$ cat src/rtl/io_bus_responder.sv
// io_bus_responder
//   Memory-mapped responder on the CPU IO bus. Decodes word addresses into
//   an LED register, switch readback, an output FIFO with status, a
//   single-entry input mailbox and a free-running cycle counter. The FIFO
//   and mailbox bridge the CPU to board-side logic through valid/ready
//   handshakes; everything runs in the CPU clock domain.
//
// Ports
//   clk        CPU clock
//   rstn       asynchronous active-low reset
//   io_addr    byte address, only io_addr[7:0] is decoded
//   io_dout    CPU write data
//   io_we      write strobe, sampled on rising clk
//   io_rd      read strobe, read side effects commit on rising clk
//   io_din     read data, combinational from io_addr and current state
//   led        LED register
//   sw         switch levels
//   out_data   output FIFO head
//   out_valid  output FIFO non-empty
//   out_ready  consumer accepts the head this cycle
//   in_data    producer data
//   in_valid   producer has data
//   in_ready   mailbox empty (driven from registered state only)

module io_bus_responder #(
  parameter int FIFO_DEPTH = 4,
  parameter int CNT_W      = 32
) (
  input  logic        clk,
  input  logic        rstn,
  input  logic [15:0] io_addr,
  input  logic [31:0] io_dout,
  input  logic        io_we,
  input  logic        io_rd,
  output logic [31:0] io_din,
  output logic [15:0] led,
  input  logic [15:0] sw,
  output logic [31:0] out_data,
  output logic        out_valid,
  input  logic        out_ready,
  input  logic [31:0] in_data,
  input  logic        in_valid,
  output logic        in_ready
);

  localparam int PW = $clog2(FIFO_DEPTH);
  localparam int CW = PW + 1;

  localparam logic [7:0] ADDR_LED   = 8'h00;
  localparam logic [7:0] ADDR_SW    = 8'h04;
  localparam logic [7:0] ADDR_OSTAT = 8'h08;
  localparam logic [7:0] ADDR_ODATA = 8'h0C;
  localparam logic [7:0] ADDR_ISTAT = 8'h10;
  localparam logic [7:0] ADDR_IDATA = 8'h14;
  localparam logic [7:0] ADDR_CYCLE = 8'h18;

  typedef enum logic {
    MB_EMPTY = 1'b0,
    MB_FULL  = 1'b1
  } mb_state_t;

  logic [7:0]    addr_lo;
  logic          unused_addr_hi;

  logic [31:0]   mem [FIFO_DEPTH];
  logic [PW-1:0] wr_ptr;
  logic [PW-1:0] rd_ptr;
  logic [CW-1:0] count;
  logic          full;
  logic          ovf;
  logic          push_req;
  logic          push_ok;
  logic          pop;
  logic          ovf_clear;

  mb_state_t     mb_state;
  mb_state_t     mb_next;
  logic          mb_capture;
  logic          mb_clear_req;
  logic [31:0]   mb_data;
  logic          in_full;

  logic [CNT_W-1:0] cycle_cnt;
  logic [31:0]      cycle_ext;

  // The upper address byte is not part of the map; fold it away so the
  // decode only ever looks at the low byte.
  assign addr_lo        = io_addr[7:0];
  assign unused_addr_hi = ^io_addr[15:8];

  // Bus strobes qualified by address.
  assign push_req     = io_we && (addr_lo == ADDR_ODATA);
  assign ovf_clear    = io_we && (addr_lo == ADDR_OSTAT) && io_dout[2];
  assign mb_clear_req = io_rd && (addr_lo == ADDR_IDATA);

  // FIFO flags. A push into a full FIFO is still accepted when the head is
  // leaving on the same edge, since the slot frees up in time.
  assign full      = (count == CW'(FIFO_DEPTH));
  assign out_valid = (count != '0);
  assign pop       = out_valid && out_ready;
  assign push_ok   = push_req && (!full || pop);
  assign out_data  = mem[rd_ptr];

  // LED register.
  always_ff @(posedge clk or negedge rstn) begin
    if (!rstn) begin
      led <= '0;
    end else if (io_we && (addr_lo == ADDR_LED)) begin
      led <= io_dout[15:0];
    end
  end

  // FIFO storage and pointers. Pointer arithmetic wraps naturally because
  // the depth is a power of two.
  always_ff @(posedge clk or negedge rstn) begin
    if (!rstn) begin
      for (int i = 0; i < FIFO_DEPTH; i++) begin
        mem[i] <= '0;
      end
      wr_ptr <= '0;
      rd_ptr <= '0;
    end else begin
      if (push_ok) begin
        mem[wr_ptr] <= io_dout;
        wr_ptr      <= wr_ptr + PW'(1);
      end
      if (pop) begin
        rd_ptr <= rd_ptr + PW'(1);
      end
    end
  end

  // Occupancy count; a simultaneous push and pop leaves it unchanged.
  always_ff @(posedge clk or negedge rstn) begin
    if (!rstn) begin
      count <= '0;
    end else begin
      case ({push_ok, pop})
        2'b10:   count <= count + CW'(1);
        2'b01:   count <= count - CW'(1);
        default: count <= count;
      endcase
    end
  end

  // Sticky overflow: set when a push is dropped, cleared only by software.
  always_ff @(posedge clk or negedge rstn) begin
    if (!rstn) begin
      ovf <= 1'b0;
    end else if (push_req && full && !pop) begin
      ovf <= 1'b1;
    end else if (ovf_clear) begin
      ovf <= 1'b0;
    end
  end

  // Mailbox state register.
  always_ff @(posedge clk or negedge rstn) begin
    if (!rstn) begin
      mb_state <= MB_EMPTY;
    end else begin
      mb_state <= mb_next;
    end
  end

  // Mailbox next state. Capture only happens from EMPTY, so the edge that
  // clears the mailbox can never also refill it.
  always_comb begin
    mb_next    = mb_state;
    mb_capture = 1'b0;
    case (mb_state)
      MB_EMPTY: begin
        if (in_valid) begin
          mb_capture = 1'b1;
          mb_next    = MB_FULL;
        end
      end
      MB_FULL: begin
        if (mb_clear_req) begin
          mb_next = MB_EMPTY;
        end
      end
      default: mb_next = MB_EMPTY;
    endcase
  end

  // Mailbox data keeps its last value after being read so that a stale
  // IDATA read returns it unchanged.
  always_ff @(posedge clk or negedge rstn) begin
    if (!rstn) begin
      mb_data <= '0;
    end else if (mb_capture) begin
      mb_data <= in_data;
    end
  end

  assign in_full  = (mb_state == MB_FULL);
  assign in_ready = (mb_state == MB_EMPTY);

  // Free-running cycle counter, wrapping at 2^CNT_W.
  always_ff @(posedge clk or negedge rstn) begin
    if (!rstn) begin
      cycle_cnt <= '0;
    end else begin
      cycle_cnt <= cycle_cnt + CNT_W'(1);
    end
  end

  // Zero-extend the counter to the bus width for any legal CNT_W.
  always_comb begin
    cycle_ext              = '0;
    cycle_ext[CNT_W-1:0]   = cycle_cnt;
  end

  // Read mux. Purely combinational, so a read with a concurrent write
  // returns the state from before the write.
  always_comb begin
    io_din = '0;
    case (addr_lo)
      ADDR_LED:   io_din = {16'b0, led};
      ADDR_SW:    io_din = {16'b0, sw};
      ADDR_OSTAT: io_din = {29'b0, ovf, full, ~full};
      ADDR_ISTAT: io_din = {31'b0, in_full};
      ADDR_IDATA: io_din = mb_data;
      ADDR_CYCLE: io_din = cycle_ext;
      default:    io_din = '0;
    endcase
  end

endmodule

$ cat config.mk
export PLATFORM = ihp-sg13g2
export DESIGN_NAME = io_bus_responder
export DESIGN_NICKNAME = d
export VERILOG_FILES = /design/src/rtl/io_bus_responder.sv
export SDC_FILE = /design/constraint.sdc
export NUM_CORES = 1
export LEC_CHECK = 0
export BUFFER_PORTS_ARGS = -buffer_cell sg13g2_buf_2
export CORE_MARGIN = 35
export CORE_UTILIZATION = 56
export DETAILED_ROUTE_END_ITERATION = 8
export HOLD_SLACK_MARGIN = 0.05
export PLACE_DENSITY_LB_ADDON = 0.2
export SLEW_MARGIN = 20
export SYNTH_ARGS = -nofsm -noshare
export SYNTH_HDL_FRONTEND = slang
export SYNTH_SLANG_ARGS = --single-unit
export TNS_END_PERCENT = 50
$ cat constraint.sdc
create_clock -name clk -period 2 [get_ports clk]
set_clock_uncertainty 0.2 [all_clocks]
set_input_delay 0.1 -clock clk [delete_from_list [all_inputs] [get_ports clk]]
set_output_delay 0.1 -clock clk [all_outputs]
set_load 0.02 [all_outputs]
==> impl_results.md, run 1 <==
* Outcome: finished, final reports clean
* Buffer levels on the longest clock path at 3
* Combinational family with the most area after synthesis: multiplexers
* Drt pass-1 iters at 4
* Number of sinks handled by clock tree synthesis at 217
* Clock Latency Late Sink at ~0.30 ns
* Antenna violations before repair at 0
* Iteration-0 DRC Markers at ~320
* Type of the most critical hold path: in -> reg
* Tot GR Track Use at roughly 8.3%
* Crit end category: register
* Number of tap cells added at floorplan at 0
* Routed WL per cell at 38.7 microns
* Pins over their fanout limit at 0
* Cells after Synth at approximately 710
* Remaining routing DRC violations at 0
* Fraction of layout instances using a drive strength above 1 at a little under a quarter
* Compound-cell area share of the yosys netlist at approximately 3.9%
* Setup-failing EPs final at 0
* Reg2reg path depth at 6
* Starting density of the core at slightly below 60%
* Maximum number of pins on one net before global-route repair at 9
* Setup TNS at 0 ns
* Worst r2r src: cycle_cnt[0]
* Total wire length at slightly above 40000 microns
* Arrival @ worst endpoint at approximately 1.9 ns
* Vias in the first global route at 7538
* Die area at slightly above 0.06 sq mm
* Cell variety after synth at 31
* CTS buffer count at 33
* Hold Path End: led[7]
* Vias/cell at a little under 7
* Count of fill cells added during filler insertion at 1207
* Worst-path clk slew at roughly 0.030 ns
* Cell at the root of the clock tree: sg13g2_buf_8
* Simple-Gate Fraction of Synth Area at under 10%
* Share of the clock period used by the worst path at 97.9%
* Max-Cap Viols at 0
* Number of nets in the finished design at between 1000 and 1500
* Clock tree from TritonCTS: built
* Worst Hold Margin at around 0.066 ns
* Max IR drop VDD at 6660 uV
* Worst min-delay path startpoint: io_addr[2]
* Critical Path RT at a little under 2 ns
* Gr ovfl total at 0
* Diodes inserted at 0
* Core Region at 0.0311 sq mm
* Mean cell area of the mapped netlist at roughly 25 sq um
* Synthesis-to-layout area growth at 25.0%
* Cell area after synthesis at ~0.018 sq mm
* Final Hold Vio Count at 0
* Count of state elements after synthesis at roughly 220
* Period minus WS final at approximately 2.0 ns
* Hold depth at 4
* Fraction of the yosys area taken by sequential cells at 58.9%
* Peak clock frequency supported by timing at slightly above 500 MHz
* Detailed placer's ending HPWL at 31100 microns
* Share of the synthesized netlist area taken by xor and xnor gates at 2.90%
* Reg-to-reg critical path endpoint: cycle_cnt[27]
* Critical setup path kind: in -> reg
* Pleak at 735 nW
* Synthesized net count at 813
* Crit Path Max Fanout at 7
* Remaining max-slew budget at the tightest pin at a little over four fifths
* Global-route wire length before repair at around 59000 microns
* Pwr dens at ~450 mW/mm^2
* Total count of max-transition violations in the final report at 0
* Number of vias after detailed routing at a little over 7000
* Final RePlAce weighted congestion at roughly 0.58
* Count of yosys warnings during synthesis at 1
* Total number of H-tree levels at 2
* Boundary Pins at about 180
* DIE WIDTH at approximately 250 microns
* Antenna-violating nets left at 0
* Die boundary height at between 200 and 250 microns
* Multiplexer share of the synthesized area at around a quarter
* Total of buffers placed on input and output ports at 175
* Cell row count at 46
* Setup crit start kind: primary input
* Worst setup slack for register-to-register paths at between 0.2 and 0.25 ns
* Slew at the pin closest to its max-slew limit at slightly below 0.4 ns
* RSZ-0062 raised after global routing: no
[worst max path at each step]
| stage | start | end | slack (ns) | depth (start not counted) |
|---|---|---|---|---|
| final | io_addr[0] | in_full | 0.04 | 10 |
| after CTS | io_addr[0] | io_din[30] | 0.05 | 10 |
| after global placement | io_addr[5] | mem[83] | 0.20 | 8 |
| after global routing | io_addr[3] | io_din[7] | 0.003 | 8 |
| after detailed placement | io_addr[5] | mem[79] | 0.14 | 8 |
| after floorplan | cycle_cnt[0] | cycle_cnt[14] | 0.58 | 8 |
[worst max-delay path: stages]
cell and delay [ns]:
sg13g2_dlygate4sd3_1 0.37, sg13g2_buf_2 0.10, sg13g2_nor2_1 0.15, sg13g2_nand3b_1 0.16, sg13g2_nor2_2 0.16, sg13g2_buf_1 0.18, sg13g2_buf_2 0.16, sg13g2_a21oi_1 0.08
sg13g2_or2_1 0.10, sg13g2_dlygate4sd3_1 0.38
[flip-flops by register name, indices dropped and copies added, names as in the netlist]
register,flops
in_full,1
wr_ptr,2
count,3
mem,128
rd_ptr,2
ovf,1
led,16
cycle_cnt,32
mb_data,32
[power breakdown]
group | switching (W) | total [W] | internal (W)
logic | 0.000216 | 0.000561 | 0.000345
registers | 0.0000458 | 0.00601 | 0.00597
clock network | 0.00122 | 0.00350 | 0.00228
[per-stage QoR]
step	utilization (%)	setup slack (ns)	power, W	cell area (sq um)	cells
global route	72.5	0.00294	0.0103	22600	1046
CTS	72.4	0.0498	0.0101	22500	1046
finish	72.5	0.0412	0.0101	22600	1046
global placement	63.7	0.199	0.00651	19800	933
floorplan	-	0.582	0.00630	18000	711
detailed placement	63.7	0.138	0.00652	19800	933
[placed cells by master (no fill, tap or decap)]
| master | synthesis | final |
|---|---|---|
| sg13g2_a22oi_1 | 49 | 49 |
| sg13g2_buf_2 | 10 | 198 |
| sg13g2_nand2_2 | 3 | 3 |
| sg13g2_nand2b_1 | 5 | 5 |
| sg13g2_xnor2_1 | 28 | 28 |
| sg13g2_dfrbpq_1 | 217 | 217 |
| sg13g2_buf_8 | 13 | 8 |
| sg13g2_nor3_1 | 6 | 6 |
| sg13g2_xor2_1 | 8 | 8 |
| sg13g2_buf_16 | 0 | 29 |
| sg13g2_nor2b_1 | 3 | 3 |
| sg13g2_nor2_2 | 1 | 3 |
| sg13g2_and4_1 | 3 | 3 |
| sg13g2_mux4_1 | 32 | 32 |
| sg13g2_buf_1 | 25 | 69 |
| sg13g2_nor4_2 | 4 | 4 |
| sg13g2_or2_1 | 3 | 3 |
| sg13g2_mux2_1 | 177 | 177 |
| sg13g2_a221oi_1 | 1 | 1 |
| sg13g2_a21o_1 | 1 | 1 |
| sg13g2_nor2_1 | 11 | 9 |
| sg13g2_nand2_1 | 30 | 30 |
| sg13g2_nand3_1 | 12 | 12 |
| sg13g2_and2_1 | 10 | 10 |
| sg13g2_nor4_1 | 3 | 3 |
| sg13g2_inv_1 | 24 | 25 |
| sg13g2_buf_4 | 2 | 2 |
| sg13g2_and3_1 | 4 | 4 |
| sg13g2_o21ai_1 | 13 | 13 |
| sg13g2_a21oi_1 | 3 | 3 |
| sg13g2_dlygate4sd3_1 | 0 | 78 |
| sg13g2_nand4_1 | 8 | 8 |
| sg13g2_nand3b_1 | 2 | 2 |
[synthesized netlist by cell type, drive strengths merged]
cell type | instances | share of area, %
or2 | 3 | 0.15
nand4 | 8 | 0.48
a221oi | 1 | 0.080
a22oi | 49 | 2.9
nand2b | 5 | 0.25
nor4 | 7 | 0.66
and4 | 3 | 0.24
nand3b | 2 | 0.14
nand3 | 12 | 0.60
a21o | 1 | 0.070
inv | 24 | 0.72
xor2 | 8 | 0.64
mux2 | 177 | 18
buf | 50 | 3.4
xnor2 | 28 | 2.3
and2 | 10 | 0.50
nor2b | 3 | 0.15
mux4 | 32 | 6.8
nor3 | 6 | 0.30
nor2 | 12 | 0.50
nand2 | 33 | 1.4
o21ai | 13 | 0.65
a21oi | 3 | 0.15
and3 | 4 | 0.28
dfrbpq | 217 | 59
[area by class of cell]
type	instances	area [sq um]	share of cell area, %
timing repair buffer	350	3670	16.3
sequential	217	10600	47.1
inverter	24	131	0.579
multi-input combinational	420	6690	29.6
clock buffer	34	1430	6.35
clock inverter	1	5.44	0.0241
[logic make-up after synthesis]
| kind of cell | Yosys count |
|---|---|
| multiplexers | 209 |
| AND/OR/NAND/NOR | 108 |
| AO/OA/AOI/OAI | 67 |
| flip-flops | 217 |
| XOR/XNOR | 36 |
| buffers and inverters | 74 |
[repair_timing]
action | CTS | global route
hold buffers | 78 | 0
resized for setup | 0 | 5
hold endpoints to repair | 189 | 0
setup endpoints to repair | 0 | 24
setup buffers | 0 | 0
[layer usage]
metal	track usage [%]	wire (microns)	up-vias
Metal1	-	-	3465
Metal2	21.0	21400	3412
Metal3	12.9	17600	157
Metal4	0.304	1520	2
Metal5	0	5	-
Note: power is estimated with default switching activity, not from simulation.
==> inputs of run 2 (changes only) <==
MAX_ROUTING_LAYER = Metal4   (was not set)
==> impl_results.md, run 2 (synthesized netlist as in run 1, its figures left out) <==
* Net switching power at 0.00149 W (+0.32%)
* Type of the most critical hold path: in -> reg
* Buffer levels on the longest clock path at 3 (unchanged)
* Setup fix buffers added after clock tree synthesis at 0 (unchanged)
* RSZ-0062 raised after global routing: no
* Core Region at 0.0311 sq mm (unchanged)
* Registers with the most flip-flops: mem: 128 flops, cycle_cnt: 32 flops, mb_data: 32 flops
* Share of the clock period used by the worst path at 97.6% (-0.34 points)
* Remaining max-slew budget at the tightest pin at 84.2% (-0.11 points)
* Synthesis-to-layout area growth at 25.0% (unchanged)
* Number of flip-flops in the largest register at 128 (unchanged)
* Int Power at 0.00859 W (about the same)
* Total wire length at 40500 microns (about the same)
* Share of total power in combinational logic at 5.6% (about the same)
* Final Hold Vio Count at 0 (unchanged)
* Number of nets in the finished design at 1148 (unchanged)
* Critical setup path kind: in -> out
* Worst r2r src: cycle_cnt[0]
* Area of the multi-input gates at 0.00669 sq mm (unchanged)
* Reg-to-reg critical path endpoint: cycle_cnt[27]
* Die area at 0.0623 sq mm (unchanged)
* Routed WL per cell at 38.7 microns (about the same)
* Starting density of the core at 58.0% (unchanged)
* Antenna violations before repair at 0 (unchanged)
* Worst setup path end: io_din[7]
* Vias in the first global route at 7584 (+0.61%)
* Total count of max-transition violations in the final report at 0 (unchanged)
* Number of sinks handled by clock tree synthesis at 217 (unchanged)
* Count of fill cells added during filler insertion at 1207 (unchanged)
* Clock tree from TritonCTS: built
* Diodes inserted at 0 (unchanged)
* Placed Cells incl. Taps at 933 (unchanged)
* Worst setup slack for register-to-register paths at 0.21 ns (-0.02 ns)
* Setup TNS at 0 ns (unchanged)
* Total of buffers placed on input and output ports at 175 (unchanged)
* Total Power Consumption at 0.0101 W (about the same)
* Vias/cell at 6.74 (+0.20%)
* Max-Cap Viols at 0 (unchanged)
* Number of tap cells added at floorplan at 0 (unchanged)
* Register with the most flip-flops: mem
* Boundary Pins at 184 (unchanged)
* Tot GR Track Use at 11.5% (+3.2 points)
* Peak clock frequency supported by timing at 512 MHz (+0.34%)
* Most frequent cells in the layout: sg13g2_dfrbpq_1, sg13g2_buf_2, sg13g2_mux2_1
* Setup crit start kind: primary input
* Fraction of layout instances using a drive strength above 1 at 23.6% (unchanged)
* Global-route wire length before repair at 59800 microns (+0.51%)
* Pleak at 735 nW (unchanged)
* Gr ovfl total at 0 (unchanged)
* Pins over their fanout limit at 0 (unchanged)
* Worst setup path startpoint: io_addr[1]
* Cell row count at 46 (unchanged)
* Detailed placer's ending HPWL at 31100 microns (unchanged)
* Setup-failing EPs final at 0 (unchanged)
* Cell at the root of the clock tree: sg13g2_buf_8
* Switching fraction of total power at 14.8% (+0.040 points)
* Final RePlAce weighted congestion at 0.730 (+25%)
* Period minus WS final at 1.95 ns (-0.00670 ns)
* Remaining routing DRC violations at 0 (unchanged)
* Maximum number of pins on one net before global-route repair at 9 (unchanged)
* Crit Path Max Fanout at 8 (+1)
* Sequential share of power at 59.7% (about the same)
* Iteration-0 DRC Markers at 361 (+14%)
* Crit end category: output pin
* Die boundary height at 250 microns (unchanged)
* Reg2reg path depth at 6 (unchanged)
* Critical Path RT at 1.70 ns (-0.28 ns)
* Total number of H-tree levels at 2 (unchanged)
* Register Area at 0.0106 sq mm (unchanged)
* Worst-path clk slew at 0.03 ns (about the same)
* Drt pass-1 iters at 4 (unchanged)
* Antenna-violating nets left at 0 (unchanged)
* Pwr dens at 447 mW/mm^2 (about the same)
* Number of vias after detailed routing at 7050 (+0.20%)
* Max IR drop VDD at 6660 uV (about the same)
* Share of total power in the clock network at 34.8% (about the same)
* Clock Latency Late Sink at 0.30 ns (about the same)
* DIE WIDTH at 250 microns (unchanged)
* CTS buffer count at 33 (unchanged)
* Arrival @ worst endpoint at 1.65 ns (-0.29 ns)
* Most common library cell in the layout ignoring fill and taps: sg13g2_dfrbpq_1
* Final std cells w/o fill at 1046 (unchanged)
* Slew at the pin closest to its max-slew limit at 0.395 ns (+0.00277 ns)
* Outcome: finished, final reports clean
## run 2: power groups by stage
stage	Combinational, W	Sequential, W	Clock (W)
detailed placement	0.000459	0.00606	0
finish	0.000560	0.00601	0.00351
floorplan	0.000245	0.00605	0
CTS	0.000559	0.00601	0.00352
global placement	0.000447	0.00606	0
global route	0.000592	0.00602	0.00366
## run 2: metrics by stage
stage	util (%)	hold WS (ns)	setup WS (ns)	instance area (sq um)
2_1_floorplan	-	-0.00299	0.582	18000
3_3_place_gp	63.7	0.0868	0.199	19800
3_5_place_dp	63.7	0.0903	0.138	19800
4_1_cts	72.4	0.0615	0.0498	22500
5_1_grt	72.5	0.0759	0.000762	22600
6_report	72.5	0.0711	0.0479	22600
## run 2: worst min-delay path by stage
stage                             from      endpoint  slack [ns]  cells past startpoint
after floorplan                   rstn      count[0]      -0.003                      0
after global placement    cycle_cnt[5]  cycle_cnt[5]        0.09                      1
after detailed placement   in_data[22]   mb_data[22]        0.09                      2
after CTS                   io_addr[2]        led[7]        0.06                      4
after global routing        io_addr[2]        led[7]        0.08                      4
final                       io_addr[2]        led[7]        0.07                      4
## run 2: what timing repair did
item / 4_1_cts / 5_1_grt
hold endpoints to repair: 189 / 0
gates resized for setup: 0 / 5
hold buffers: 78 / 0
endpoints found under the setup margin: 0 / 24
## run 2: routing by layer
metal   wire length [microns]  GRT usage [%]  vias to the layer above
Metal2                  21600           21.0                     3428
Metal1                      -              -                     3468
Metal3                  17800           12.9                      154
Metal4                   1170          0.332                        0
Metal5                      0              -                        -
## run 2: layout make-up
cell class              count  share of cell area [%]
clock inverters             1                  0.0241
flip-flops and latches    217                    47.1
clock buffers              34                    6.35
multi-input cells         420                    29.6
repair buffers            350                    16.3
inverters                  24                   0.579
## run 2: critical path, stage by stage
cell and delay, ns:
sg13g2_dlygate4sd3_1 0.37, sg13g2_buf_2 0.10, sg13g2_nor4_2 0.31, sg13g2_and2_1 0.23
sg13g2_buf_1 0.20, sg13g2_a22oi_1 0.13, sg13g2_nand2_1 0.08, sg13g2_buf_2 0.12
==> inputs of run 3 (changes only) <==
ABC_AREA = 1   (was not set)
==> impl_results.md, run 3 <==
* Outcome: finished, final reports clean
* Remaining max-slew budget at the tightest pin at 88.0% (+3.8 points)
* Most used standard cells in the synthesized netlist: sg13g2_nand2_1, sg13g2_dfrbpq_1, sg13g2_o21ai_1
* Post-route design area at 0.0230 sq mm (+2.1%)
* Peak clock frequency supported by timing at 510 MHz (-0.38%)
* Main synth FF type: sg13g2_dfrbpq_1
* Type of the most critical hold path: in -> reg
* Maximum number of pins on one net before global-route repair at 9 (unchanged)
* Antenna-violating nets left at 0 (unchanged)
* Most common library cell in the layout ignoring fill and taps: sg13g2_nand2_1
* Fraction of layout instances using a drive strength above 1 at 16.8% (-6.8 points)
* Chain of cells forming the critical path: dlygate4sd3_1 -> buf_2 -> nand2b_1 -> buf_1 -> nor2_1 -> nand3_1 -> dlygate4sd3_1 -> a21o_1 -> dlygate4sd3_1
* RSZ-0062 raised after global routing: yes
* Pins over their fanout limit at 0 (unchanged)
* Max IR drop VDD at 11000 uV (+66%)
* Routed WL per cell at 29.3 microns (-24%)
* Share of the clock period used by the worst path at 98.0% (+0.38 points)
* Hold Path End: count[0]
* Int Power at 0.00936 W (+9.0%)
* Post-place instance area at 0.0201 sq mm (+1.2%)
* Core Region at 0.0310 sq mm (-0.27%)
* Hold depth at 7 (+3)
* Final Hold Vio Count at 0 (unchanged)
* Share of total power in the clock network at 29.3% (-5.5 points)
* Remaining routing DRC violations at 0 (unchanged)
* Boundary Pins at 184 (unchanged)
* Buffer levels on the longest clock path at 3 (unchanged)
* Number of sinks handled by clock tree synthesis at 217 (unchanged)
* Maximum cell stage delay along the critical path at 0.40 ns (+0.03 ns)
* Cell variety after synth at 23 (-26%)
* Total number of H-tree levels at 2 (unchanged)
* Dominant delay contributor by cell family on the critical path: buffers and inverters
* Starting density of the core at 57.6% (-0.38 points)
* Diodes inserted at 0 (unchanged)
* Number of tap cells added at floorplan at 0 (unchanged)
* Clock Latency Late Sink at 0.30 ns (about the same)
* Cells after Synth at 1073 (+51%)
* Iteration-0 DRC Markers at 512 (+42%)
* Critical setup path kind: in -> reg
* Antenna violations before repair at 0 (unchanged)
* Leading cell types by total area after synthesis: sg13g2_dfrbpq_1, sg13g2_nand2_1, sg13g2_o21ai_1
* Number of vias after detailed routing at 8897 (+26%)
* Worst min-delay path startpoint: io_addr[7]
* Most frequent cells in the layout: sg13g2_nand2_1, sg13g2_dfrbpq_1, sg13g2_buf_2
* Most frequent cell after synthesis: sg13g2_nand2_1
* Count of state elements after synthesis at 217 (unchanged)
* Registers with the most flip-flops: mem: 128 flops, cycle_cnt: 32 flops, mb_data: 32 flops
* Gr ovfl total at 0 (unchanged)
* Global-route wire length before repair at 63800 microns (+6.8%)
* Cell at the root of the clock tree: sg13g2_buf_8
* Worst-path clk slew at 0.03 ns (about the same)
* Vias/cell at 6.10 (-9.5%)
* Final RePlAce weighted congestion at 0.708 (-2.9%)
* Most frequent cell on the critical path: sg13g2_dlygate4sd3_1
* Fraction of post-synthesis cell area in the top cell type by area at 59.5% (+0.55 points)
* Crit end category: register
* Reg-to-reg critical path endpoint: cycle_cnt[30]
* Fraction of the yosys area taken by sequential cells at 59.5% (+0.55 points)
* Period minus WS final at 1.96 ns (+0.00753 ns)
* Die area at 0.0619 sq mm (-0.66%)
* Net switching power at 0.00255 W (+72%)
* Synthesized net count at 1175 (+45%)
* Number of flip-flops in the largest register at 128 (unchanged)
* Setup-failing EPs final at 0 (unchanged)
* Drt pass-1 iters at 5 (+1)
* Reg2reg path depth at 13 (+7)
* Total of buffers placed on input and output ports at 175 (unchanged)
* Standard cell with the maximum stage delay on the critical path: sg13g2_dlygate4sd3_1
* Worst setup slack for register-to-register paths at 0.04 ns (-0.17 ns)
* Setup crit start kind: primary input
* Cell row count at 46 (unchanged)
* Mean cell area of the mapped netlist at 16.7 sq um (-34%)
* Cell type contributing the most total cell area after synthesis: sg13g2_dfrbpq_1
* Critical Path RT at 1.98 ns (+0.28 ns)
* CP Buf/Inv Count at 5 (+1)
* Clock tree from TritonCTS: built
* Cell area after synthesis at 0.0179 sq mm (-0.92%)
* Register with the most flip-flops: mem
* DIE WIDTH at 249 microns (-0.33%)
* Synthesis-to-layout area growth at 28.8%
* Pwr dens at 517 mW/mm^2 (+16%)
* Worst r2r src: cycle_cnt[1]
* Slew at the pin closest to its max-slew limit at 0.301 ns (-0.0946 ns)
* Total wire length at 42700 microns (+5.3%)
* Max-Cap Viols at 0 (unchanged)
* Crit Path Max Fanout at 5 (-3)
* Tot GR Track Use at 12.1% (+0.53 points)
* Share of total power in combinational logic at 16.1% (+11 points)
* Detailed placer's ending HPWL at 31400 microns (+1.0%)
* Switching fraction of total power at 21.4% (+6.7 points)
* Total count of max-transition violations in the final report at 0 (unchanged)
* Setup TNS at 0 ns (unchanged)
* Pleak at 674 nW (-8.3%)
* Count of yosys warnings during synthesis at 1 (unchanged)
* Vias in the first global route at 9160 (+21%)
* CTS buffer count at 33 (unchanged)
* Die boundary height at 249 microns (-0.33%)
* Sequential share of power at 54.6% (-5.1 points)
* Arrival @ worst endpoint at 1.94 ns (+0.29 ns)
* Number of gates on the worst path with buffers counted at 9 (+1)
* Number of nets in the finished design at 1560 (+36%)
-- run 3: power by group through the flow --
stage               Clock [W]  Sequential [W]  Combinational [W]
floorplan                   0         0.00650            0.00104
detailed placement          0         0.00655            0.00181
global route          0.00367         0.00653            0.00213
CTS                   0.00351         0.00650            0.00194
finish                0.00350         0.00650            0.00192
global placement            0         0.00654            0.00179
-- run 3: cell families (layout without fill, tap and decap cells) --
| group | Yosys count | in the layout | share of synthesized area (%) |
|---|---|---|---|
| multiplexers | 16 | 16 | 1.62 |
| flip-flops | 217 | 217 | 59.5 |
| buffers and inverters | 153 | 538 | 5.41 |
| XOR/XNOR | 24 | 24 | 1.95 |
| AND/OR/NAND/NOR | 342 | 342 | 14.6 |
| AO/OA/AOI/OAI | 321 | 321 | 17.0 |
-- run 3: routing by layer --
layer | up-vias | global-route usage [%] | wire (microns)
Metal1 | 4544 | - | -
Metal2 | 4153 | 21.8 | 22600
Metal3 | 200 | 13.5 | 18500
Metal4 | 0 | 0.429 | 1600
Metal5 | - | - | 0
-- run 3: final cells by class --
type	instances	area, sq um
Inverter	83	464
Multi-Input combinational cell	703	6310
Fill cell	1335	8020
Timing Repair Buffer	420	4190
Clock inverter	1	5.44
Sequential cell	217	10600
Clock buffer	34	1430
-- run 3: how the worst max path moves through the flow --
stage	to	startpoint
CTS	cycle_cnt[31]	cycle_cnt[1]
detailed placement	cycle_cnt[31]	cycle_cnt[0]
global placement	cycle_cnt[31]	cycle_cnt[0]
global route	cycle_cnt[12]	cycle_cnt[1]
finish	ovf	io_addr[4]
floorplan	cycle_cnt[31]	cycle_cnt[0]
-- run 3: tightest hold or removal path: stages --
cell,delay [ns]
sg13g2_buf_2,0.05
sg13g2_nor3_1,0.04
sg13g2_nand2b_1,0.06
sg13g2_nor2_1,0.06
sg13g2_nand2_1,0.07
sg13g2_o21ai_1,0.10
sg13g2_xor2_1,0.07
-- run 3: metrics by stage --
stage          std cells  setup WS, ns  hold slack, ns  util, %  power (W)
3_5_place_dp        1325       -0.0579          0.0786     64.6    0.00836
5_1_grt             1458        -0.116          0.0928     74.2     0.0123
2_1_floorplan       1073      0.000385        -0.00299        -    0.00754
4_1_cts             1442        0.0212          0.0661     73.5     0.0119
3_3_place_gp        1325        0.0432          0.0760     64.6    0.00833
6_report            1458        0.0404          0.0864     74.2     0.0119
-- run 3: what timing repair did --
action | in CTS | in global routing
hold buffers | 77 | 0
setup buffers | 5 | 16
pin swaps | 4 | 10
endpoints found under the setup margin | 3 | 23
resized for setup | 1 | 20
cloned | 0 | 0
endpoints found under the hold margin | 189 | 0
